This run uses the IHP SG13G2 PDK with a modified .lib file. The gates' delay, capacitance and power values were changed, so the results differ from those of the original IHP SG13G2. The other PDK files (.lef, .gds, wire RC) are unchanged.

<file path="src/rtl/hazard_stall_ctrl.sv">
// Pipeline hazard detection: load-use, branch-operand and mult/div-busy stalls,
// plus the mult/div occupancy sequencer and a saturating stall-cycle counter.
module hazard_stall_ctrl #(
   parameter int MULT_CYC = 5,
   parameter int DIV_CYC  = 10
) (
   input  logic        clk,
   input  logic        reset,
   input  logic [31:0] instr_D,
   input  logic [31:0] instr_E,
   input  logic [31:0] instr_M,
   output logic        En_PC,
   output logic        En_FD,
   output logic        clr_DE,
   output logic        md_busy,
   output logic        md_done,
   output logic [31:0] stall_cnt
);

   localparam int MAX_CYC = (MULT_CYC > DIV_CYC) ? MULT_CYC : DIV_CYC;
   localparam int CW      = $clog2(MAX_CYC + 1);

   typedef enum logic {IDLE, BUSY} state_t;

   state_t        state_q, state_d;
   logic [CW-1:0] md_cnt_q, md_cnt_d;
   logic [31:0]   stall_cnt_q, stall_cnt_d;

   logic [5:0] op_D, op_E, op_M, funct_D, funct_E;
   logic [4:0] rs_D, rt_D, rt_E, rd_E, rt_M, dst_E;
   logic       rs_rd_D, rt_rd_D, wr_E, br_D, md_D, md_start_E;
   logic       stall_lu, stall_br, stall_md, stall;
   logic       unused;

   function automatic logic is_load(input logic [5:0] op);
      return op inside {6'h20, 6'h21, 6'h23, 6'h24, 6'h25};
   endfunction

   function automatic logic is_alu_wr(input logic [5:0] op, input logic [5:0] funct);
      if (op == 6'h00)
         return !(funct inside {6'h08, 6'h11, 6'h13, [6'h18:6'h1B]});
      return op inside {[6'h08:6'h0F]};
   endfunction

   // A destination of $0 never creates a hazard.
   function automatic logic src_hit(input logic [4:0] r, input logic [4:0] rs, input logic [4:0] rt,
                                    input logic rs_rd, input logic rt_rd);
      return (r != 5'd0) && ((rs_rd && (r == rs)) || (rt_rd && (r == rt)));
   endfunction

   assign op_D    = instr_D[31:26];
   assign rs_D    = instr_D[25:21];
   assign rt_D    = instr_D[20:16];
   assign funct_D = instr_D[5:0];
   assign op_E    = instr_E[31:26];
   assign rt_E    = instr_E[20:16];
   assign rd_E    = instr_E[15:11];
   assign funct_E = instr_E[5:0];
   assign op_M    = instr_M[31:26];
   assign rt_M    = instr_M[20:16];
   assign unused  = ^{instr_D[15:6], instr_E[25:21], instr_E[10:6], instr_M[25:21], instr_M[15:0]};

   always_comb begin
      rs_rd_D    = !(op_D inside {6'h02, 6'h03, 6'h0F});
      rt_rd_D    = (op_D == 6'h00) || (op_D inside {6'h04, 6'h05, 6'h28, 6'h29, 6'h2B});
      dst_E      = (op_E == 6'h00) ? rd_E : rt_E;
      wr_E       = is_load(op_E) || is_alu_wr(op_E, funct_E);
      br_D       = (op_D inside {6'h04, 6'h05}) ||
                   ((op_D == 6'h00) && (funct_D inside {6'h08, 6'h09}));
      md_D       = (op_D == 6'h00) && (funct_D inside {[6'h10:6'h13], [6'h18:6'h1B]});
      md_start_E = (op_E == 6'h00) && (funct_E inside {[6'h18:6'h1B]});

      stall_lu = is_load(op_E) && src_hit(rt_E, rs_D, rt_D, rs_rd_D, rt_rd_D);
      stall_br = br_D && ((wr_E && src_hit(dst_E, rs_D, rt_D, rs_rd_D, rt_rd_D)) ||
                          (is_load(op_M) && src_hit(rt_M, rs_D, rt_D, rs_rd_D, rt_rd_D)));
      stall_md = md_D && (md_busy || md_start_E);
      stall    = stall_lu | stall_br | stall_md;
   end

   assign En_PC     = ~stall;
   assign En_FD     = ~stall;
   assign clr_DE    = stall;
   assign md_busy   = (md_cnt_q != '0);
   assign stall_cnt = stall_cnt_q;

   always_comb begin
      state_d  = state_q;
      md_cnt_d = md_cnt_q;
      md_done  = 1'b0;
      case (state_q)
         IDLE: begin
            if (md_start_E && (md_cnt_q == '0)) begin
               state_d  = BUSY;
               md_cnt_d = funct_E[1] ? CW'(DIV_CYC) : CW'(MULT_CYC);
            end
         end
         BUSY: begin
            // A start seen here is dropped: the unit is occupied.
            if (md_cnt_q <= CW'(1)) begin
               md_done  = (md_cnt_q == CW'(1));
               md_cnt_d = '0;
               state_d  = IDLE;
            end else begin
               md_cnt_d = md_cnt_q - CW'(1);
            end
         end
         default: begin
            state_d  = IDLE;
            md_cnt_d = '0;
         end
      endcase
   end

   always_comb begin
      stall_cnt_d = stall_cnt_q;
      if (stall && (stall_cnt_q != 32'hFFFF_FFFF))
         stall_cnt_d = stall_cnt_q + 32'd1;
   end

   always_ff @(posedge clk) begin
      if (reset) begin
         state_q     <= IDLE;
         md_cnt_q    <= '0;
         stall_cnt_q <= '0;
      end else begin
         state_q     <= state_d;
         md_cnt_q    <= md_cnt_d;
         stall_cnt_q <= stall_cnt_d;
      end
   end

endmodule

</file>
<file path="config.mk">
export PLATFORM = ihp-sg13g2
export DESIGN_NAME = hazard_stall_ctrl
export DESIGN_NICKNAME = d
export VERILOG_FILES = /design/src/rtl/hazard_stall_ctrl.sv
export SDC_FILE = /design/constraint.sdc
export NUM_CORES = 1
export LEC_CHECK = 0
export BUFFER_PORTS_ARGS = -buffer_cell sg13g2_buf_2
export CAP_MARGIN = 20
export CORE_ASPECT_RATIO = 1.5
export CORE_MARGIN = 35
export CORE_UTILIZATION = 30
export DETAILED_ROUTE_END_ITERATION = 10
export GPL_TIMING_DRIVEN = 0
export LIB_FILES = /design/modified/sg13g2_stdcell_typ_1p20V_25C.lib
export SLEW_MARGIN = 20
export SYNTH_ARGS = -nofsm -noshare
export SYNTH_HDL_FRONTEND = slang
export SYNTH_SLANG_ARGS = --single-unit
export TNS_END_PERCENT = 50
</file>
<file path="constraint.sdc">
create_clock -name clk -period 2.2 [get_ports clk]
set_clock_uncertainty 0.2 [all_clocks]
set_input_delay 0.11 -clock clk [delete_from_list [all_inputs] [get_ports clk]]
set_output_delay 0.11 -clock clk [all_outputs]
set_load 0.02 [all_outputs]
</file>
<file path="ihp-sg13g2_excerpts/config.mk">
# From ihp-sg13g2/config.mk (excerpt)
# The design's config.mk overrides what is set with ?=.
export DONT_USE_CELLS += \
sg13g2_lgcp_1 \
sg13g2_sighold \
sg13g2_slgcp_1 \
sg13g2_dfrbp_2
export MIN_ROUTING_LAYER    ?= Metal2
export MAX_ROUTING_LAYER    ?= Metal5
</file>
<file path="ihp-sg13g2_excerpts/tech.lef">
# From ihp-sg13g2/lef/sg13g2_tech.lef (excerpt)
LAYER Metal1
  TYPE ROUTING ;
  DIRECTION HORIZONTAL ;
  PITCH 0.42 ;
  WIDTH 0.16 ;
END Metal1
LAYER Metal2
  TYPE ROUTING ;
  DIRECTION VERTICAL ;
  PITCH 0.48 ;
  WIDTH 0.20 ;
END Metal2
LAYER Metal3
  TYPE ROUTING ;
  DIRECTION HORIZONTAL ;
  PITCH 0.42 ;
  WIDTH 0.20 ;
END Metal3
LAYER Metal4
  TYPE ROUTING ;
  DIRECTION VERTICAL ;
  PITCH 0.48 ;
  WIDTH 0.20 ;
END Metal4
LAYER Metal5
  TYPE ROUTING ;
  DIRECTION HORIZONTAL ;
  PITCH 0.42 ;
  WIDTH 0.20 ;
END Metal5
# From ihp-sg13g2/lef/sg13g2_stdcell.lef (excerpt)
SITE CoreSite
  CLASS CORE ;
  SIZE 0.48 BY 3.78 ;
END CoreSite
</file>
<file path="ihp-sg13g2_excerpts/setRC.tcl">
# From ihp-sg13g2/setRC.tcl (excerpt)
# Resistance in kohm and capacitance in pF, per um of wire. Final timing uses extracted values instead.
set_layer_rc -layer Metal2 -resistance 2.53519E-03 -capacitance 1.69121E-04
set_layer_rc -layer Metal3 -resistance 1.54329E-03 -capacitance 1.82832E-04
set_layer_rc -layer Metal4 -resistance 6.31424E-04 -capacitance 1.66454E-04
set_layer_rc -layer Metal5 -resistance 6.84051E-04 -capacitance 8.57431E-05
set_wire_rc -signal -resistance 2.07259E-03 -capacitance 1.73072E-04
set_wire_rc -clock -resistance 2.48603E-03 -capacitance 1.44812E-04
</file>
<file path="ihp-sg13g2_excerpts/modified/cells.lib">
/* modified .lib (not the original values) */
/* An excerpt, not the whole library; the values are the modified ones that the flow read. Cells:
   for some kinds of gate, the type with the most instances after synthesis of the first run. It
   also covers part of the worst setup path after synthesis of the first run. Delay tables are given
   for some arcs of that path, cut to the rows and columns near its slews and loads. Where several
   tables fit an arc's edges, the slowest sets its delay; tables that set no delay on this path are
   left out. The other tables are samples, cut to their first index points. Everything else is left
   out. */
/* /design/modified/sg13g2_stdcell_typ_1p20V_25C.lib (modified) */
library (sg13g2_stdcell_typ_1p20V_25C) {
  delay_model : table_lookup;
  capacitive_load_unit (1,pf);
  leakage_power_unit : "1pW";
  time_unit : "1ns";
  voltage_unit : "1V";
  input_threshold_pct_fall : 50;
  input_threshold_pct_rise : 50;
  nom_voltage : 1.2;
  output_threshold_pct_fall : 50;
  output_threshold_pct_rise : 50;
  slew_lower_threshold_pct_fall : 20;
  slew_lower_threshold_pct_rise : 20;
  slew_upper_threshold_pct_fall : 80;
  slew_upper_threshold_pct_rise : 80;
  power_lut_template (POWER_7x7ds1) {
    variable_1 : input_transition_time;
    variable_2 : total_output_net_capacitance;
  }
  lu_table_template (TIMING_DELAY_7x7ds1) {
    variable_1 : input_net_transition;
    variable_2 : total_output_net_capacitance;
  }
  power_lut_template (passive_POWER_7x1ds1) {
    variable_1 : input_transition_time;
  }
  cell (sg13g2_a21oi_1) {
    area : 9.072;
    cell_leakage_power : 65.2519;
    pin (Y) {
      direction : "output";
      function : "!((A1*A2)+B1)";
      internal_power () {
        related_pin : "B1";
        rise_power (POWER_7x7ds1) {
          index_1 ("0.0186, 0.0966");
          index_2 ("0.001, 0.0234, 0.039");
          values ( \
            "0.00169768, 0.0020364, 0.00200516", \
            "0.00165268, 0.00184801, 0.00188437" \
          );
        }
      }
    }
    pin (A1) {
      direction : "input";
      capacitance : 0.00301392;
      rise_capacitance : 0.00298592;
      fall_capacitance : 0.00304192;
    }
    pin (A2) {
      direction : "input";
      capacitance : 0.00304949;
      rise_capacitance : 0.00309582;
      fall_capacitance : 0.00300316;
    }
    pin (B1) {
      direction : "input";
      capacitance : 0.00287829;
      rise_capacitance : 0.0029488;
      fall_capacitance : 0.00280779;
    }
  }
  cell (sg13g2_a221oi_1) {
    area : 14.5152;
    pin (Y) {
      direction : "output";
      function : "!((A1*A2)+(B1*B2)+C1)";
      timing () {
        related_pin : "B2";
        timing_sense : negative_unate;
        timing_type : combinational;
        when : "(A1 * !A2 * B1 * !C1)";
        cell_rise (TIMING_DELAY_7x7ds1) {
          index_1 ("0.0186, 0.0966, 0.174, 0.3294");
          index_2 ("0.001, 0.0234");
          values ( \
            "0.0869422, 0.248589", \
            "0.110376, 0.273448", \
            "0.127566, 0.295116", \
            "0.153948, 0.336951" \
          );
        }
        cell_fall (TIMING_DELAY_7x7ds1) {
          index_1 ("0.0186, 0.0966");
          index_2 ("0.001, 0.0234");
          values ( \
            "0.0404082, 0.117091", \
            "0.0648055, 0.147517" \
          );
        }
      }
    }
    pin (A1) {
      direction : "input";
      capacitance : 0.00296655;
      rise_capacitance : 0.00294125;
      fall_capacitance : 0.00299185;
    }
    pin (A2) {
      direction : "input";
      capacitance : 0.00300247;
      rise_capacitance : 0.00305076;
      fall_capacitance : 0.00295419;
    }
    pin (B1) {
      direction : "input";
      capacitance : 0.00292453;
      rise_capacitance : 0.00291621;
      fall_capacitance : 0.00293285;
    }
    pin (B2) {
      direction : "input";
      capacitance : 0.00302059;
      rise_capacitance : 0.00308525;
      fall_capacitance : 0.00295594;
    }
    pin (C1) {
      direction : "input";
      capacitance : 0.0028559;
      rise_capacitance : 0.00293337;
      fall_capacitance : 0.00277843;
    }
  }
  cell (sg13g2_and2_1) {
    area : 9.072;
    cell_leakage_power : 138.986;
    pin (X) {
      direction : "output";
      function : "(A*B)";
      timing () {
        related_pin : "B";
        timing_sense : positive_unate;
        timing_type : combinational;
        cell_rise (TIMING_DELAY_7x7ds1) {
          index_1 ("0.0186, 0.0966, 0.174, 0.3294");
          index_2 ("0.001, 0.0234");
          values ( \
            "0.0510224, 0.100589", \
            "0.073283, 0.123418", \
            "0.0884592, 0.139457", \
            "0.11035, 0.163165" \
          );
        }
      }
    }
    pin (A) {
      direction : "input";
      capacitance : 0.00305107;
      rise_capacitance : 0.00305324;
      fall_capacitance : 0.00304889;
    }
    pin (B) {
      direction : "input";
      capacitance : 0.00304334;
      rise_capacitance : 0.0031074;
      fall_capacitance : 0.00297929;
    }
  }
  cell (sg13g2_buf_1) {
    area : 7.2576;
    cell_leakage_power : 88.2536;
    pin (X) {
      direction : "output";
      function : "A";
    }
    pin (A) {
      direction : "input";
      capacitance : 0.00312348;
      rise_capacitance : 0.00316397;
      fall_capacitance : 0.00308299;
    }
  }
  cell (sg13g2_buf_2) {
    area : 9.072;
    pin (X) {
      direction : "output";
      function : "A";
      timing () {
        related_pin : "A";
        timing_sense : positive_unate;
        timing_type : combinational;
        cell_rise (TIMING_DELAY_7x7ds1) {
          index_1 ("0.0186, 0.0966");
          index_2 ("0.001, 0.0468");
          values ( \
            "0.0347623, 0.0782452", \
            "0.0579752, 0.102128" \
          );
        }
      }
    }
    pin (A) {
      direction : "input";
      capacitance : 0.00361458;
      rise_capacitance : 0.00367494;
      fall_capacitance : 0.00355422;
    }
  }
  cell (sg13g2_dfrbpq_1) {
    area : 48.9888;
    cell_leakage_power : 311.415;
    pin (Q) {
      direction : "output";
      function : "IQ";
      timing () {
        related_pin : "CLK";
        timing_sense : non_unate;
        timing_type : rising_edge;
        cell_rise (TIMING_DELAY_7x7ds1) {
          index_1 ("0.0186, 0.0966");
          index_2 ("0.001, 0.0234");
          values ( \
            "0.117234, 0.166167", \
            "0.145412, 0.194776" \
          );
        }
      }
    }
    pin (CLK) {
      direction : "input";
      capacitance : 0.00310204;
      rise_capacitance : 0.00332567;
      fall_capacitance : 0.00284114;
      internal_power () {
        rise_power (passive_POWER_7x1ds1) {
          index_1 ("0.0186, 0.0966");
          values ( \
            "0.00950025, 0.00916803" \
          );
        }
      }
    }
    pin (D) {
      direction : "input";
      capacitance : 0.00158997;
      rise_capacitance : 0.00157867;
      fall_capacitance : 0.00160129;
    }
    pin (RESET_B) {
      direction : "input";
      capacitance : 0.00569706;
      rise_capacitance : 0.00570818;
      fall_capacitance : 0.00568779;
    }
    ff (IQ,IQN) {
      clear : "RESET_B'";
      clocked_on : "CLK";
      next_state : "D";
    }
  }
  cell (sg13g2_inv_1) {
    area : 5.4432;
    cell_leakage_power : 68.6735;
    pin (Y) {
      direction : "output";
      function : "!(A)";
      timing () {
        related_pin : "A";
        timing_sense : negative_unate;
        timing_type : combinational;
        cell_rise (TIMING_DELAY_7x7ds1) {
          index_1 ("0.0186, 0.0966, 0.174");
          index_2 ("0.001, 0.0234, 0.039");
          values ( \
            "0.0178913, 0.0738603, 0.111479", \
            "0.0346551, 0.11082, 0.149938", \
            "0.0430296, 0.140096, 0.183776" \
          );
        }
      }
    }
    pin (A) {
      direction : "input";
      capacitance : 0.00321154;
      rise_capacitance : 0.0032695;
      fall_capacitance : 0.0031536;
    }
  }
  cell (sg13g2_mux2_1) {
    area : 18.144;
    cell_leakage_power : 234.022;
    pin (X) {
      direction : "output";
      function : "(!S*A0)+(S*A1)";
      timing () {
        related_pin : "S";
        timing_sense : negative_unate;
        timing_type : combinational;
        when : "(A0 * !A1)";
        cell_fall (TIMING_DELAY_7x7ds1) {
          index_1 ("0.0186, 0.0966");
          index_2 ("0.001, 0.0234");
          values ( \
            "0.145537, 0.214918", \
            "0.180592, 0.249897" \
          );
        }
      }
      internal_power () {
        related_pin : "S";
        rise_power (POWER_7x7ds1) {
          index_1 ("0.0186, 0.0966");
          index_2 ("0.001, 0.0234");
          values ( \
            "0.0103475, 0.0107814", \
            "0.0102434, 0.0106553" \
          );
        }
      }
    }
    pin (A0) {
      direction : "input";
      capacitance : 0.00386496;
      rise_capacitance : 0.00392398;
      fall_capacitance : 0.00380593;
    }
    pin (A1) {
      direction : "input";
      capacitance : 0.00400961;
      rise_capacitance : 0.00406839;
      fall_capacitance : 0.00395082;
    }
    pin (S) {
      direction : "input";
      capacitance : 0.00701993;
      rise_capacitance : 0.00708426;
      fall_capacitance : 0.0069556;
    }
  }
  cell (sg13g2_nand3_1) {
    area : 9.072;
    cell_leakage_power : 57.542;
    pin (Y) {
      direction : "output";
      function : "!(A*B*C)";
      timing () {
        related_pin : "A";
        timing_sense : negative_unate;
        timing_type : combinational;
        cell_rise (TIMING_DELAY_7x7ds1) {
          index_1 ("0.0186, 0.0966");
          index_2 ("0.001, 0.0234, 0.039");
          values ( \
            "0.0266433, 0.0929627, 0.137931", \
            "0.051266, 0.137663, 0.184077" \
          );
        }
      }
    }
    pin (A) {
      direction : "input";
      capacitance : 0.00406048;
      rise_capacitance : 0.00411119;
      fall_capacitance : 0.00400976;
    }
    pin (B) {
      direction : "input";
      capacitance : 0.00424338;
      rise_capacitance : 0.00439202;
      fall_capacitance : 0.00409474;
    }
    pin (C) {
      direction : "input";
      capacitance : 0.00420063;
      rise_capacitance : 0.00437135;
      fall_capacitance : 0.00402991;
    }
  }
  cell (sg13g2_nor2_1) {
    area : 7.2576;
    cell_leakage_power : 71.3142;
    pin (Y) {
      direction : "output";
      function : "!(A+B)";
    }
    pin (A) {
      direction : "input";
      capacitance : 0.00337515;
      rise_capacitance : 0.00334352;
      fall_capacitance : 0.00340679;
    }
    pin (B) {
      direction : "input";
      capacitance : 0.00324016;
      rise_capacitance : 0.00332197;
      fall_capacitance : 0.00315833;
    }
  }
  cell (sg13g2_nor4_2) {
    area : 21.7728;
    pin (Y) {
      direction : "output";
      function : "!(A+B+C+D)";
      timing () {
        related_pin : "A";
        timing_sense : negative_unate;
        timing_type : combinational;
        cell_rise (TIMING_DELAY_7x7ds1) {
          index_1 ("0.0186, 0.0966, 0.174");
          index_2 ("0.001, 0.0468");
          values ( \
            "0.11454, 0.397697", \
            "0.14076, 0.424484", \
            "0.157913, 0.444604" \
          );
        }
      }
    }
    pin (A) {
      direction : "input";
      capacitance : 0.00639236;
      rise_capacitance : 0.00631851;
      fall_capacitance : 0.00646619;
    }
    pin (B) {
      direction : "input";
      capacitance : 0.00634605;
      rise_capacitance : 0.00632679;
      fall_capacitance : 0.0063653;
    }
    pin (C) {
      direction : "input";
      capacitance : 0.00629599;
      rise_capacitance : 0.00632717;
      fall_capacitance : 0.00626481;
    }
    pin (D) {
      direction : "input";
      capacitance : 0.00614271;
      rise_capacitance : 0.00634773;
      fall_capacitance : 0.00593768;
    }
  }
  cell (sg13g2_o21ai_1) {
    area : 9.072;
    cell_leakage_power : 136.771;
    pin (Y) {
      direction : "output";
      function : "!((A1+A2)*B1)";
      timing () {
        related_pin : "A1";
        timing_sense : negative_unate;
        timing_type : combinational;
        cell_rise (TIMING_DELAY_7x7ds1) {
          index_1 ("0.0186, 0.0966, 0.174");
          index_2 ("0.001, 0.0234");
          values ( \
            "0.0447838, 0.14983", \
            "0.0638834, 0.171541", \
            "0.0763023, 0.190123" \
          );
        }
      }
    }
    pin (A1) {
      direction : "input";
      capacitance : 0.00354013;
      rise_capacitance : 0.00363739;
      fall_capacitance : 0.00344287;
    }
    pin (A2) {
      direction : "input";
      capacitance : 0.00350763;
      rise_capacitance : 0.00370392;
      fall_capacitance : 0.00331134;
    }
    pin (B1) {
      direction : "input";
      capacitance : 0.00337011;
      rise_capacitance : 0.0034646;
      fall_capacitance : 0.00327562;
    }
  }
  cell (sg13g2_or2_1) {
    area : 9.072;
    cell_leakage_power : 122.938;
    pin (X) {
      direction : "output";
      function : "(A+B)";
      timing () {
        related_pin : "A";
        timing_sense : positive_unate;
        timing_type : combinational;
        cell_rise (TIMING_DELAY_7x7ds1) {
          index_1 ("0.0186, 0.0966, 0.174");
          index_2 ("0.001, 0.0234, 0.039");
          values ( \
            "0.0349474, 0.0758514, 0.10278", \
            "0.0579888, 0.0992174, 0.126179", \
            "0.0728481, 0.114616, 0.141552" \
          );
        }
      }
    }
    pin (A) {
      direction : "input";
      capacitance : 0.00345625;
      rise_capacitance : 0.00344302;
      fall_capacitance : 0.00346947;
    }
    pin (B) {
      direction : "input";
      capacitance : 0.00321597;
      rise_capacitance : 0.00328854;
      fall_capacitance : 0.00314338;
    }
  }
  cell (sg13g2_tiehi) {
    area : 7.2576;
    cell_leakage_power : 39.4849;
    pin (L_HI) {
      direction : "output";
      function : "1";
    }
  }
  cell (sg13g2_xnor2_1) {
    area : 14.5152;
    pin (Y) {
      direction : "output";
      function : "!(A^B)";
      timing () {
        related_pin : "B";
        timing_sense : non_unate;
        timing_type : combinational;
        cell_rise (TIMING_DELAY_7x7ds1) {
          index_1 ("0.0186, 0.0966, 0.174");
          index_2 ("0.001, 0.0234");
          values ( \
            "0.0410118, 0.156783", \
            "0.065632, 0.188114", \
            "0.0810728, 0.217932" \
          );
        }
      }
    }
    pin (A) {
      direction : "input";
      capacitance : 0.00663371;
      rise_capacitance : 0.00667288;
      fall_capacitance : 0.00659455;
    }
    pin (B) {
      direction : "input";
      capacitance : 0.00600421;
      rise_capacitance : 0.00602934;
      fall_capacitance : 0.00597907;
    }
  }
  cell (sg13g2_xor2_1) {
    area : 14.5152;
    cell_leakage_power : 138.613;
    pin (X) {
      direction : "output";
      function : "(A^B)";
    }
    pin (A) {
      direction : "input";
      capacitance : 0.00677942;
      rise_capacitance : 0.00686011;
      fall_capacitance : 0.00669872;
    }
    pin (B) {
      direction : "input";
      capacitance : 0.00606002;
      rise_capacitance : 0.00615579;
      fall_capacitance : 0.00596425;
    }
  }
}
</file>
# results with the modified .lib
* Word-level counts from Yosys, hierarchy flattened
Cells that the tools add are included.
** Word-level totals
- Register bits after elaboration :: 37
- Input bits :: 98
- Output and inout bits :: 37
- Word-level logic and storage cells :: 111
** Cells by class
- Add/sub/neg operators :: 2
- Magnitude comparators :: 9
- Equality and inequality tests :: 32
- Muxes and demuxes :: 13
- Bitwise operators :: 4
- Reduce and logical (&&, ||, !) cells :: 48
** Operators by type and width (number)
- $eq A6 B6 Y1 const B :: 13
- $add A32 B1 Y32 const B :: 1
- $ne A32 B32 Y1 const B :: 1
- $eq A5 B5 Y1 :: 6
- $reduce_bool A5 Y1 :: 6
- $eq A6 B4 Y1 const B :: 4
- $logic_and A1 B1 Y1 :: 23
- $ge A6 B5 Y1 const B :: 3
- $le A6 B5 Y1 const B :: 3
- $eq A6 B2 Y1 const B :: 2
- $eq A6 B3 Y1 const B :: 2
- $eq A6 B5 Y1 const B :: 2
- $logic_not A6 Y1 :: 2
- $mux W4 :: 3
- $logic_or A1 B1 Y1 :: 8
- $pmux W4 S2 :: 1
- $reduce_bool A4 Y1 :: 2
- $mux W1 :: 7
- $ge A6 B4 Y1 const B :: 1
- $le A6 B4 Y1 const B :: 1
- $reduce_bool A2 Y1 :: 3
- $mux W5 :: 1
- $eq A4 B1 Y1 const B :: 1
- $le A4 B1 Y1 const B :: 1
- 8 further kinds :: 11

* Longest topological paths before layout
Gate-level depths: netlist of the first run.
- Word-level depth :: 13
- Mapped depth :: 13

* Worst setup path after synthesis of the first run
No wires, ideal clock.
- Path type :: input port to flip-flop
- Start :: input instr_E[28]
- End :: register stall_cnt_q[17] (netlist: stall_cnt[17])
- Arrival :: 1.414 ns
- Data required time :: 1.908 ns
- Path slack :: 0.494 ns
- Cell stages on the path :: 12
- Path buffers :: 3
- Path through :: nor4_2 and2_1 buf_2 mux2_1 xnor2_1 and4_1 a221oi_1 a221oi_1 buf_2 buf_2 and3_1 mux2_1
** Between the ends
- Cells in the longest elaborated chain, start to end :: 12
- Elaborated cells on any way between the ends :: 31
- Classes of those cells :: 2 x order compare; 7 x eq/ne; 3 x mux; 2 x bitwise; 17 x reduce/logical
** Ends and longest elaborated chain
- from (decl) :: line 10 : input logic [31:0] instr_E,
- $logic_not A6 Y1 :: line 40, 66, 71
- $mux W5 :: line 66 : dst_E = (op_E == 6'h00) ? rd_E : rt_E;
- $eq A5 B5 Y1 :: line 48 : return (r != 5'd0) && ((rs_rd && (r == rs)) || (rt_rd && (r == rt)));
- $logic_and A1 B1 Y1 :: line 48
- $logic_or A1 B1 Y1 :: line 48
- $logic_and A1 B1 Y1 :: line 48
- $logic_and A1 B1 Y1 :: line 74 : stall_br = br_D && ((wr_E && src_hit(dst_E, rs_D, rt_D, rs_rd_D, rt_rd_D)) ||
- $logic_or A1 B1 Y1 :: line 74
- $logic_and A1 B1 Y1 :: line 74
- $or A1 B1 Y1 :: line 77 : stall = stall_lu | stall_br | stall_md;
- $or A1 B1 Y1 (*) :: line 77
- $logic_and A1 B1 Y1 (*) :: line 116 : if (stall && (stall_cnt_q != 32'hFFFF_FFFF))
- to (signal assigned) :: line 128 : stall_cnt_q <= stall_cnt_d;
- to (decl) :: line 27 : logic [31:0] stall_cnt_q, stall_cnt_d;
Mark *: on every way between the ends. The rest lies on a longest branch, timed or not.
A chain may end at the register's enable or synchronous reset.

* Worst setup path after layout of the first run
- Start :: input instr_E[28]
- End :: register stall_cnt_q[3] (netlist: stall_cnt[3])
Same word-level chain as after synthesis.

* Cells and area after synthesis of the first run, for the excerpt's cell types
** Instances and area
- dfrbpq_1 :: number 37, area of all instances 1812.6 um2
- nor2_1 :: number 35, area of all instances 254.0 um2
- a21oi_1 :: number 30, area of all instances 272.2 um2
- nand3_1 :: number 27, area of all instances 244.9 um2
- inv_1 :: number 27, area of all instances 147.0 um2
- mux2_1 :: number 16, area of all instances 290.3 um2
- xor2_1 :: number 14, area of all instances 203.2 um2
- o21ai_1 :: number 14, area of all instances 127.0 um2
- and2_1 :: number 13, area of all instances 117.9 um2
- xnor2_1 :: number 11, area of all instances 159.7 um2
- a221oi_1 :: number 8, area of all instances 116.1 um2
- buf_1 :: number 8, area of all instances 58.1 um2
- buf_2 :: number 6, area of all instances 54.4 um2
- or2_1 :: number 4, area of all instances 36.3 um2
- nor4_2 :: number 2, area of all instances 43.5 um2
- tiehi :: number 1, area of all instances 7.3 um2
- types not in the excerpt (15) :: number 113, area of all instances 1193.8 um2
- all cells :: number 366, area of all instances 5138.3 um2

* Worst setup path after synthesis of the first run, arc by arc
No wires, ideal clock.
** Start of the path
- Path type :: input port to flip-flop
- Input arrival :: 0.1100 ns
** Arc by arc
- nor4_2 :: arc A->Y, edge in and out fall->rise, slew at the input 0.0000 ns, fanout 2, output load 0.0115 pF, arc delay 0.1732 ns, output arrival 0.2832 ns
- and2_1 :: arc B->X, edge in and out rise->rise, slew at the input 0.1613 ns, fanout 1, output load 0.0037 pF, arc delay 0.0920 ns, output arrival 0.3752 ns
- buf_2 :: arc A->X, edge in and out rise->rise, slew at the input 0.0241 ns, fanout 9, output load 0.0451 pF, arc delay 0.0783 ns, output arrival 0.4535 ns
- mux2_1 :: arc S->X, edge in and out rise->fall, slew at the input 0.0625 ns, fanout 1, output load 0.0060 pF, arc delay 0.1807 ns, output arrival 0.6342 ns
- xnor2_1 :: arc B->Y, edge in and out fall->rise, slew at the input 0.0453 ns, fanout 1, output load 0.0030 pF, arc delay 0.0602 ns, output arrival 0.6944 ns
- and4_1 :: arc B->X, edge in and out rise->rise, slew at the input 0.0519 ns, fanout 1, output load 0.0031 pF, arc delay 0.1065 ns, output arrival 0.8009 ns
- a221oi_1 :: arc B2->Y, edge in and out rise->fall, slew at the input 0.0288 ns, fanout 4, output load 0.0118 pF, arc delay 0.0810 ns, output arrival 0.8819 ns
- a221oi_1 :: arc B2->Y, edge in and out fall->rise, slew at the input 0.1022 ns, fanout 1, output load 0.0037 pF, arc delay 0.1311 ns, output arrival 1.0130 ns
- buf_2 :: arc A->X, edge in and out rise->rise, slew at the input 0.0965 ns, fanout 7, output load 0.0274 pF, arc delay 0.0835 ns, output arrival 1.0965 ns
- buf_2 :: arc A->X, edge in and out rise->rise, slew at the input 0.0423 ns, fanout 10, output load 0.0298 pF, arc delay 0.0693 ns, output arrival 1.1658 ns
- and3_1 :: arc B->X, edge in and out rise->rise, slew at the input 0.0444 ns, fanout 1, output load 0.0071 pF, arc delay 0.0935 ns, output arrival 1.2593 ns
- mux2_1 :: arc S->X, edge in and out rise->fall, slew at the input 0.0346 ns, fanout 1, output load 0.0016 pF, arc delay 0.1546 ns, output arrival 1.4139 ns
** End of the path
- Arrival :: 1.4139 ns
- Data required time :: 1.9081 ns
- Path slack :: 0.4942 ns

# results with the modified .lib
==> results.md, run 1 <==
* Pins Over Slew Limit at 0
* Grt total ovfl at 0
* Metal2 Use GR at 11.1%
* Crit-path slowest cell: mux2_1
* Register area at 0.00181 sq mm
* Crit path top cell by count: buf_2
* IO Port Bufs at 91
* Die area at 0.0407 sq mm
* Pre-CTS setup slack at 22.7 ps
* Post-synthesis cell count at 366
* Synthesized flop and latch total at 37
* Placed insts at 503
* Fmax at 486 MHz
* Critical Path End Type: flip-flop
* Main synth FF type: dfrbpq_1
* CP required at 2020 ps
* DIE HEIGHT at 230 um
* Max-fanout violation count at 0
* CTS Buf Count at 9
* Final setup violation count at 0
* ANT cells at 0
* Synth warnings at 1
* Multi-input gate area at 0.00306 sq mm
* Metal3 wire len at 7090 um
* Worst-margin pin slew at 279 ps
* Global Route Usage Sum at 4.65%
* Die width at 177 um
* Max-cap violation count at 0
* Synthesized area per cell at 14.0 sq um
* Final period utilization at 93.5%
* Max incr delay on CP at 210 ps
* Total wire length at 14400 um
* # Taps at 0
* Latest clock arrival within the worst-skew pair at 110 ps
* Worst min path class: reg2reg
* Worst path arrival time at 1870 ps
* Initial antenna violation count at 0
* Core area at 0.0165 sq mm
* Filler cells at 1092
* Metal4 usage at 0.0874%
* Initial DRC Count at 149
* Final setup TNS at 0 ps
* Initial Util at 31.1%
* PnR worst setup slack at 143 ps
* RSZ-0062 raised after global routing: false
* Clock slew at reported path FFs at 20 ps
* Antenna Violating Nets Remaining at 0
* Sequential share of the synthesized area at 35.3%
* Placer Congestion at 0.582
* First-pass GRT wire length at 21000 um
* Post-layout minimum cycle time at 2060 ps
* Routed Metal2 length at 6860 um
* Pwr dens at 222 mW/mm^2
* Finished Layout Cells at 517
* CP cell instances: buf_2, nor4_2, and2_1, buf_2, buf_1, mux2_1, xnor2_1, and4_1, a221oi_1, a221oi_1, buf_2, buf_1, buf_2, buf_1, nand3_1, a21oi_1
* Layout Area Growth over Synthesis at 27.5%
* Hold Fails Final Rpt at 0
* Outcome: complete, no violations
* Root buffer cell: buf_8
* Vias in the first global route at 2950
* Synth cell types at 31
* WL/cell at 27.9 um
* Rows at 41
* Crit start category: input port
* TritonRoute pass-1 iters at 4
* Gr busiest metal: Metal2
* Peak supply drop at 6.18 mV
* Max FO, Critical Path at 8
* HPWL Detailed at 12400 um
* Metal4 routed WL at 464 um
* Tot Pwr at 1.46 mW
* Via count at 3056
* Synth area leaders: dfrbpq_1 (35%), mux2_1 (5.6%), a21oi_1 (5.3%)
* IO Count at 135
* Largest net degree at the start of global routing at 9
* Syn Std Cell Area at 0.00514 sq mm
* Core Util, Final at 39.7%
* Clock buffer depth at 2
* # clock sinks at 37
* Global routing usage on Metal3 at 7.79%
* Nets at 614
* Leakage at 443 nW
* Ratio of cells with drive above 1 in the final layout at 21.3%
* H-tree Lvls at 3
* Area leader, netlist: dfrbpq_1
* DRC at 0
* Post-CTS Resized at 0
* CTS tree: built
* Top-area cell type share of the netlist area at 35.3%
* Vias/cell at 5.91
* Slew HR at 88.9%
* Crit path kind: in2reg
## per-layer routing
| layer | vias to the layer above | share of wire [%] |
|---|---|---|
| Metal5 | - | 0.049 |
| Metal4 | 2 | 3.2 |
| Metal3 | 95 | 49 |
| Metal2 | 1372 | 48 |
| Metal1 | 1587 | - |
## sequential cells by signal, summed over array words and instances, names as in the netlist
| register | cells |
|---|---|
| state_q | 1 |
| stall_cnt | 32 |
| md_cnt_q | 4 |
## per-stage QoR
step,cell area [sq um],hold slack [ps]
after floorplan,5400,9.03
after global placement,6230,26.4
after detailed placement,6300,31.4
after CTS,6540,35.4
after global routing,6550,47.8
final,6550,34.9
## cells by family (layout without fill, tap and decap cells)
| family | Yosys count | in the layout | share of synthesized area (%) |
|---|---|---|---|
| simple gates | 178 | 178 | 32.9 |
| flops | 37 | 37 | 35.3 |
| buf+inv | 41 | 156 | 5.05 |
| xor+xnor | 25 | 25 | 7.06 |
| mux | 16 | 16 | 5.65 |
| compound gates | 68 | 68 | 13.9 |
| other cells | 1 | 37 | 0.141 |
## cell usage in the layout, fill, tap and decap left out, types with 2 or more instances in the layout
cell	instances
mux2_1	16
nand3_1	27
inv_1	30
or2_1	4
and3_1	6
nand2b_1	11
or3_1	2
nor3_1	12
nor2_1	35
xnor2_1	11
nand2_1	12
a221oi_1	8
dfrbpq_1	37
tiehi	37
xor2_1	14
nand3b_1	2
a21oi_1	30
nor2b_1	19
nand4_1	15
nor4_2	2
nor4_1	6
buf_2	97
a21o_1	13
buf_1	19
o21ai_1	14
a22oi_1	3
and4_1	9
and2_1	13
buf_8	9
## cells in the mapped netlist (all sizes together) (14+ instances only)
cell type / number
dfrbpq: 37
nor2: 35
a21oi: 30
inv: 27
nand3: 27
nor2b: 19
mux2: 16
nand4: 15
buf: 14
o21ai: 14
xor2: 14
## critical path, delay by kind of cell
kind	cells	cell delay, ps
AOI/OAI and AO/OA	3	350
and+or+nand+nor	4	530
muxes	1	210
xor gates and xnor gates	1	60
buffers and inverters	7	600
## where the power goes
part	internal, mW	switching (mW)
Clock	0.306	0.215
Sequential	0.786	0.0000796
Combinational	0.0641	0.0830
## path summary, 6_finish.rpt
kind	cells after the start	slack [ps]	from	to
worst min-delay path	2	30	md_cnt_q[3]	md_cnt_q[3]
worst max register to register	15	280	stall_cnt[0]	stall_cnt[21]
worst max-delay path	16	140	instr_E[28]	stall_cnt[3]
worst min register to register	2	30	md_cnt_q[3]	md_cnt_q[3]
## layout make-up
cell class	count	area share (%)
plain buffers	14	1.72
clock buffers	9	3.24
clock inverters	3	0.249
inverters	27	2.24
multi-input cells	287	46.7
flip-flops and latches	37	27.7
tie cells	37	4.10
repair buffers	103	14.1
## repair_timing
item                                    4_1_cts  5_1_grt
endpoints found under the setup margin        0        1
hold endpoints to repair                      3        0
setup buffers                                 0        1
hold buffers                                  1        0
Note: power is estimated with default switching activity, not from simulation.
==> inputs of run 2 (changes only) <==
--- a/config.mk
+++ b/config.mk
@@ -11,7 +11,6 @@
 export CORE_MARGIN = 35
 export CORE_UTILIZATION = 30
 export DETAILED_ROUTE_END_ITERATION = 10
-export GPL_TIMING_DRIVEN = 0
 export LIB_FILES = /design/modified/sg13g2_stdcell_typ_1p20V_25C.lib
 export SLEW_MARGIN = 20
 export SYNTH_ARGS = -nofsm -noshare
==> constraint.sdc (replaced) <==
create_clock -name clk -period 2.2 [get_ports clk]
set_clock_uncertainty 0.2 [all_clocks]
set_input_delay 0.44 -clock clk [delete_from_list [all_inputs] [get_ports clk]]
set_output_delay 0.44 -clock clk [all_outputs]
set_load 0.02 [all_outputs]
# results with the modified .lib
==> run 2 against run 1 <==
  * Sequential share of layout area shrank 0.29 points
  * Core utilization grew 0.42 points
  * Die area is the same
  * Flip-flop and latch count is the same
  * Final cell count grew 0.77%
  * Routed wire length shrank 2.8%
  * Clock power is essentially flat
  * Via count shrank 1.5%
  * Non-clock buffer count grew 4
  * Critical path depth shrank 4
  * Total power is essentially flat
  * Register-to-register slack gained 100 ps
==> results.md, run 2 (same netlist as run 1, synthesis figures left out) <==
* Crit path kind: in2out
* Max-fanout violation count at 0
* WL/cell at 26.9 um
* Via count at 3010
* Initial DRC Count at 145
* Antenna Violating Nets Remaining at 0
* Initial antenna violation count at 0
* Commonest non-fill, non-tap cells in the layout: buf_2 (96), dfrbpq_1 (37), tiehi (37), nor2_1 (35), a21oi_1 (30)
* Global Route Usage Sum at 4.54%
* Max FFs per register at 32
* Core area at 0.0165 sq mm
* Pins Over Slew Limit at 0
* First-pass GRT wire length at 20600 um
* RSZ-0062 raised after global routing: true
* HPWL Detailed at 12000 um
* Filler cells at 1120
* Critical path origin: instr_E[27]
* IO Port Bufs at 92
* Ratio of cells with drive above 1 in the final layout at 22.1%
* CTS Buf Count at 9
* Final setup violation count at 0
* Max-cap violation count at 0
* Clock slew at reported path FFs at 20 ps
* CP required at 1560 ps
* Rows at 41
* Cts hold-fix bufs at 0
* Hold Fails Final Rpt at 0
* Nets at 618
* Critical Path End Type: output pin
* Placer Congestion at 0.597
* Most common cell after layout, fill and taps aside: buf_2
* Largest net degree at the start of global routing at 9
* Die width at 177 um
* Worst path arrival time at 1540 ps
* Max FO, Critical Path at 6
* Placed insts at 507
* Worst hold start: md_cnt_q[3]
* # clock sinks at 37
* Grt total ovfl at 0
* Fmax at 460 MHz
* Metal4 usage at 0%
* Pre-CTS setup slack at -3.99 ps
* Vias in the first global route at 3025
* Design area at 0.00662 sq mm
* CTS tree: built
* Layout Area Growth over Synthesis at 28.8%
* Metal2 Use GR at 10.9%
* DIE HEIGHT at 230 um
* Worst min path class: reg2reg
* # Taps at 0
* IO Count at 135
* Crit start category: input port
* Peak supply drop at 2.86 mV
* H-tree Lvls at 3
* Hold depth at 2
* Die area at 0.0407 sq mm
* Outcome: complete, no violations
* Finished Layout Cells at 521
* Final period utilization at 98.9%
* Total wire length at 14000 um
* Latest clock arrival within the worst-skew pair at 110 ps
* Worst-margin pin slew at 278 ps
* Post-layout minimum cycle time at 2180 ps
* Leakage at 438 nW
* Global routing usage on Metal3 at 7.58%
* TritonRoute pass-1 iters at 4
* Min Hold Slack at 37.3 ps
* Clock buffer depth at 2
* Root buffer cell: buf_8
* Final setup TNS at 0 ps
* Worst R2R Path Depth at 8
* Slew HR at 88.9%
* Pwr dens at 220 mW/mm^2
* ANT cells at 0
* Vias/cell at 5.78
* Reg2reg start: stall_cnt[14]
* DRC at 0
* PnR worst setup slack at 24.1 ps
* Gr busiest metal: Metal2
* DP Area at 0.00637 sq mm
* Initial Util at 31.1%
run 2: final timing paths:
path / end / slack, ps
worst min register to register: md_cnt_q[3] / 40
worst max-delay path: En_PC / 20
worst max register to register: stall_cnt[20] / 380
worst min-delay path: md_cnt_q[3] / 40
run 2: through the flow:
stage	total power, mW	utilization, %
5_1_grt	1.51	40.1
3_5_place_dp	0.934	38.6
3_3_place_gp	0.930	38.6
2_1_floorplan	0.863	-
4_1_cts	1.47	39.9
6_report	1.46	40.1
run 2: critical path, cell delays in order:
cell	delay [ps]
buf_2	40
nor4_2	170
and2_2	140
buf_1	100
nor4_1	80
a221oi_1	110
a221oi_1	60
a221oi_1	170
a22oi_1	80
buf_2	60
inv_2	30
buf_2	60
run 2: final cells by class:
cell class / count / area, sq um / area share (%)
Clock buffer: 9 / 212 / 3.21
Clock inverter: 3 / 16.3 / 0.247
Multi-Input combinational cell: 287 / 3070 / 46.4
Inverter: 27 / 149 / 2.25
Sequential cell: 37 / 1810 / 27.4
Tie cell: 37 / 269 / 4.06
Timing Repair Buffer: 121 / 1090 / 16.5
run 2: report_power, final:
part           internal (mW)  switching, mW
logic                 0.0636         0.0829
registers              0.786      0.0000793
clock network          0.306          0.217
run 2: repair_timing:
action / in CTS / in global routing
gates resized for setup: 1 / 1
setup buffers: 0 / 2
endpoints found under the setup margin: 2 / 4
endpoints found under the hold margin: 0 / 0
pin swaps: 0 / 3
cloned: 0 / 0
run 2: routing by layer:
| metal | vias to the layer above | wire length [um] |
|---|---|---|
| Metal4 | 0 | 350 |
| Metal5 | - | 0 |
| Metal2 | 1351 | 6980 |
| Metal1 | 1597 | - |
| Metal3 | 62 | 6690 |
==> inputs of run 3 (changes only) <==
--- a/config.mk
+++ b/config.mk
@@ -5,6 +5,7 @@
 export SDC_FILE = /design/constraint.sdc
 export NUM_CORES = 1
 export LEC_CHECK = 0
+export ABC_AREA = 1
 export BUFFER_PORTS_ARGS = -buffer_cell sg13g2_buf_2
 export CAP_MARGIN = 20
 export CORE_ASPECT_RATIO = 1.5
# results with the modified .lib
==> run 3 against run 2 <==
  * The run now ends with negative setup slack unresolved
  * Critical path depth rose by 5
  * Register-to-register slack worse by 130 ps
  * Final cell count is 7.1% higher
  * Largest cell class unchanged
  * Largest power group unchanged
==> results.md, run 3 <==
* Worst min path class: reg2reg
* CTS Buf Count at 9
* WL/cell at 24.7 um
* Synth area leaders: dfrbpq_1 (35%), xnor2_1 (8.7%), o21ai_1 (8.6%)
* Main synth FF type: dfrbpq_1
* Worst-margin pin slew at 207 ps
* Initial DRC Count at 112
* Vias/cell at 5.34
* TritonRoute pass-1 iters at 4
* Die width at 177 um
* Top-area cell type share of the netlist area at 34.9%
* CP required at 1560 ps
* Max FFs per register at 32
* Most frequent cell after synthesis: inv_1
* Commonest non-fill, non-tap cells in the layout: buf_2 (94), inv_1 (64), o21ai_1 (49), dfrbpq_1 (37), tiehi (37)
* DIE HEIGHT at 231 um
* Max incr delay on CP at 140 ps
* Rows at 41
* Worst R2R Path Depth at 12
* Max FO, Critical Path at 7
* Crit start category: input port
* Fmax at 453 MHz
* Crit path kind: in2out
* Syn Std Cell Area at 0.00519 sq mm
* Post-layout minimum cycle time at 2210 ps
* Placer Congestion at 0.596
* RR Endpoint: stall_cnt[1]
* ANT cells at 0
* Core area at 0.0166 sq mm
* IO Port Bufs at 92
* IO Count at 135
* Peak supply drop at 1.60 mV
* RSZ-0062 raised after global routing: true
* Failing checks: negative setup slack
* Final setup violation count at 3
* Sequential share of the synthesized area at 34.9%
* Placed insts at 536
* Post-synth top cells: inv_1 (61), o21ai_1 (49), dfrbpq_1 (37), a21oi_1 (32), nor2_1 (32)
* CP cell instances: buf_2, nor2_2, nand4_1, buf_2, buf_1, nand2b_1, o21ai_1, buf_1, xnor2_1, nor2_1, nand4_1, a21oi_2, o21ai_1, nand2_2, buf_8, inv_8, buf_8
* Max-cap violation count at 0
* Critical Path End Type: output pin
* Pins Over Slew Limit at 0
* DRC at 0
* Slew HR at 91.8%
* Hold Crit Endpoint: md_cnt_q[3]
* PnR worst setup slack at -7.09 ps
* Post-synthesis cell count at 394
* Critical path origin: instr_E[28]
* Most common cell after layout, fill and taps aside: buf_2
* Die area at 0.0410 sq mm
* Worst path arrival time at 1570 ps
* H-tree Lvls at 3
* Vias in the first global route at 2990
* Max-fanout violation count at 0
* FF-to-FF setup slack at 250 ps
* Tot Pwr at 1.45 mW
* Leakage at 445 nW
* CTS tree: built
* Reg2reg start: stall_cnt[1]
* Clock buffer depth at 2
* Layout Area Growth over Synthesis at 30.9%
* # clock sinks at 37
* Root buffer cell: buf_8
* First-pass GRT wire length at 20100 um
* Buf/Inv on CP at 7
* CP top delay family: simple AND/OR/NAND/NOR gates
* Cts hold-fix bufs at 0
* Nets at 655
* Final period utilization at 100%
* Via count at 2977
* Clock slew at reported path FFs at 20 ps
* Synth warnings at 1
* Synthesized area per cell at 13.2 sq um
* Finished Layout Cells at 558
* Hold Fails Final Rpt at 0
* Outcome: finished, violations left
* Synthesized flop and latch total at 37
* Synth cell types at 33
* Initial Util at 31.3%
* Hold depth at 2
* Worst hold start: md_cnt_q[3]
* Grt total ovfl at 0
* Initial antenna violation count at 0
* Ratio of cells with drive above 1 in the final layout at 23.7%
* Global Route Usage Sum at 4.36%
* Area leader, netlist: dfrbpq_1
* Total wire length at 13800 um
* HPWL Detailed at 11800 um
* # Taps at 0
* Antenna Violating Nets Remaining at 0
* Largest net degree at the start of global routing at 9
* Crit-path slowest cell: nand4_1
* Pwr dens at 214 mW/mm^2
* Latest clock arrival within the worst-skew pair at 110 ps
==> run 3: final cells by class <==
type / instances / area (sq um)
Timing Repair Buffer: 129 / 1250
Fill cell: 1076 / 9790
Sequential cell: 37 / 1810
Tie cell: 37 / 269
Clock buffer: 9 / 212
Clock inverter: 3 / 16.3
Multi-Input combinational cell: 280 / 2880
Inverter: 63 / 357
==> run 3: tightest hold or removal path: stages (launching register included) <==
cell and delay (ps):
dfrbpq_1 130, o21ai_1 30, a21oi_1 40
==> run 3: worst max-delay path by stage <==
stage / endpoint / cells after the start
finish: En_PC / 17
global route: En_FD / 17
CTS: En_FD / 14
detailed placement: En_FD / 14
global placement: En_PC / 14
floorplan: En_PC / 13
==> run 3: routing by layer <==
metal | wire length, um | GRT usage, % | part of all wire [%] | vias up
Metal1 | - | - | - | 1615
Metal2 | 6590 | 9.76 | 48 | 1306
Metal3 | 6900 | 7.81 | 50 | 56
Metal4 | 281 | 0 | 2.0 | 0
Metal5 | 0 | 0 | 0 | -
==> run 3: where the power goes <==
group          internal (mW)  switching (mW)
Sequential             0.787        0.000425
Clock                  0.306           0.209
Combinational         0.0703          0.0808
Total                   1.16           0.290
==> run 3: what timing repair did <==
item	4_1_cts	5_1_grt
setup buffers	5	5
gates resized for setup	2	12
cloned	0	0
endpoints found under the setup margin	3	3
pin swaps	7	7
==> run 3: logic make-up after synthesis <==
family / share of synthesized area, %
xor+xnor: 12.0
compound gates: 18.4
other cells: 0.140
buf+inv: 9.89
flops: 34.9
simple gates: 24.6
==> run 3: through the flow <==
step / worst slack [ps] / TNS, ps / utilization (%) / instance area (sq um) / hold WS, ps
final: -7.09 / -16.5 / 41.0 / 6790 / 20.7
after global routing: -118 / -344 / 41.0 / 6790 / 30.0
after CTS: -1.22 / -2.20 / 40.0 / 6630 / 22.2
after detailed placement: -58.6 / -149 / 38.3 / 6350 / 18.2
after global placement: -28.1 / -57.6 / 38.3 / 6350 / 25.7
after floorplan: -45.7 / -49.0 / - / 5480 / 9.68
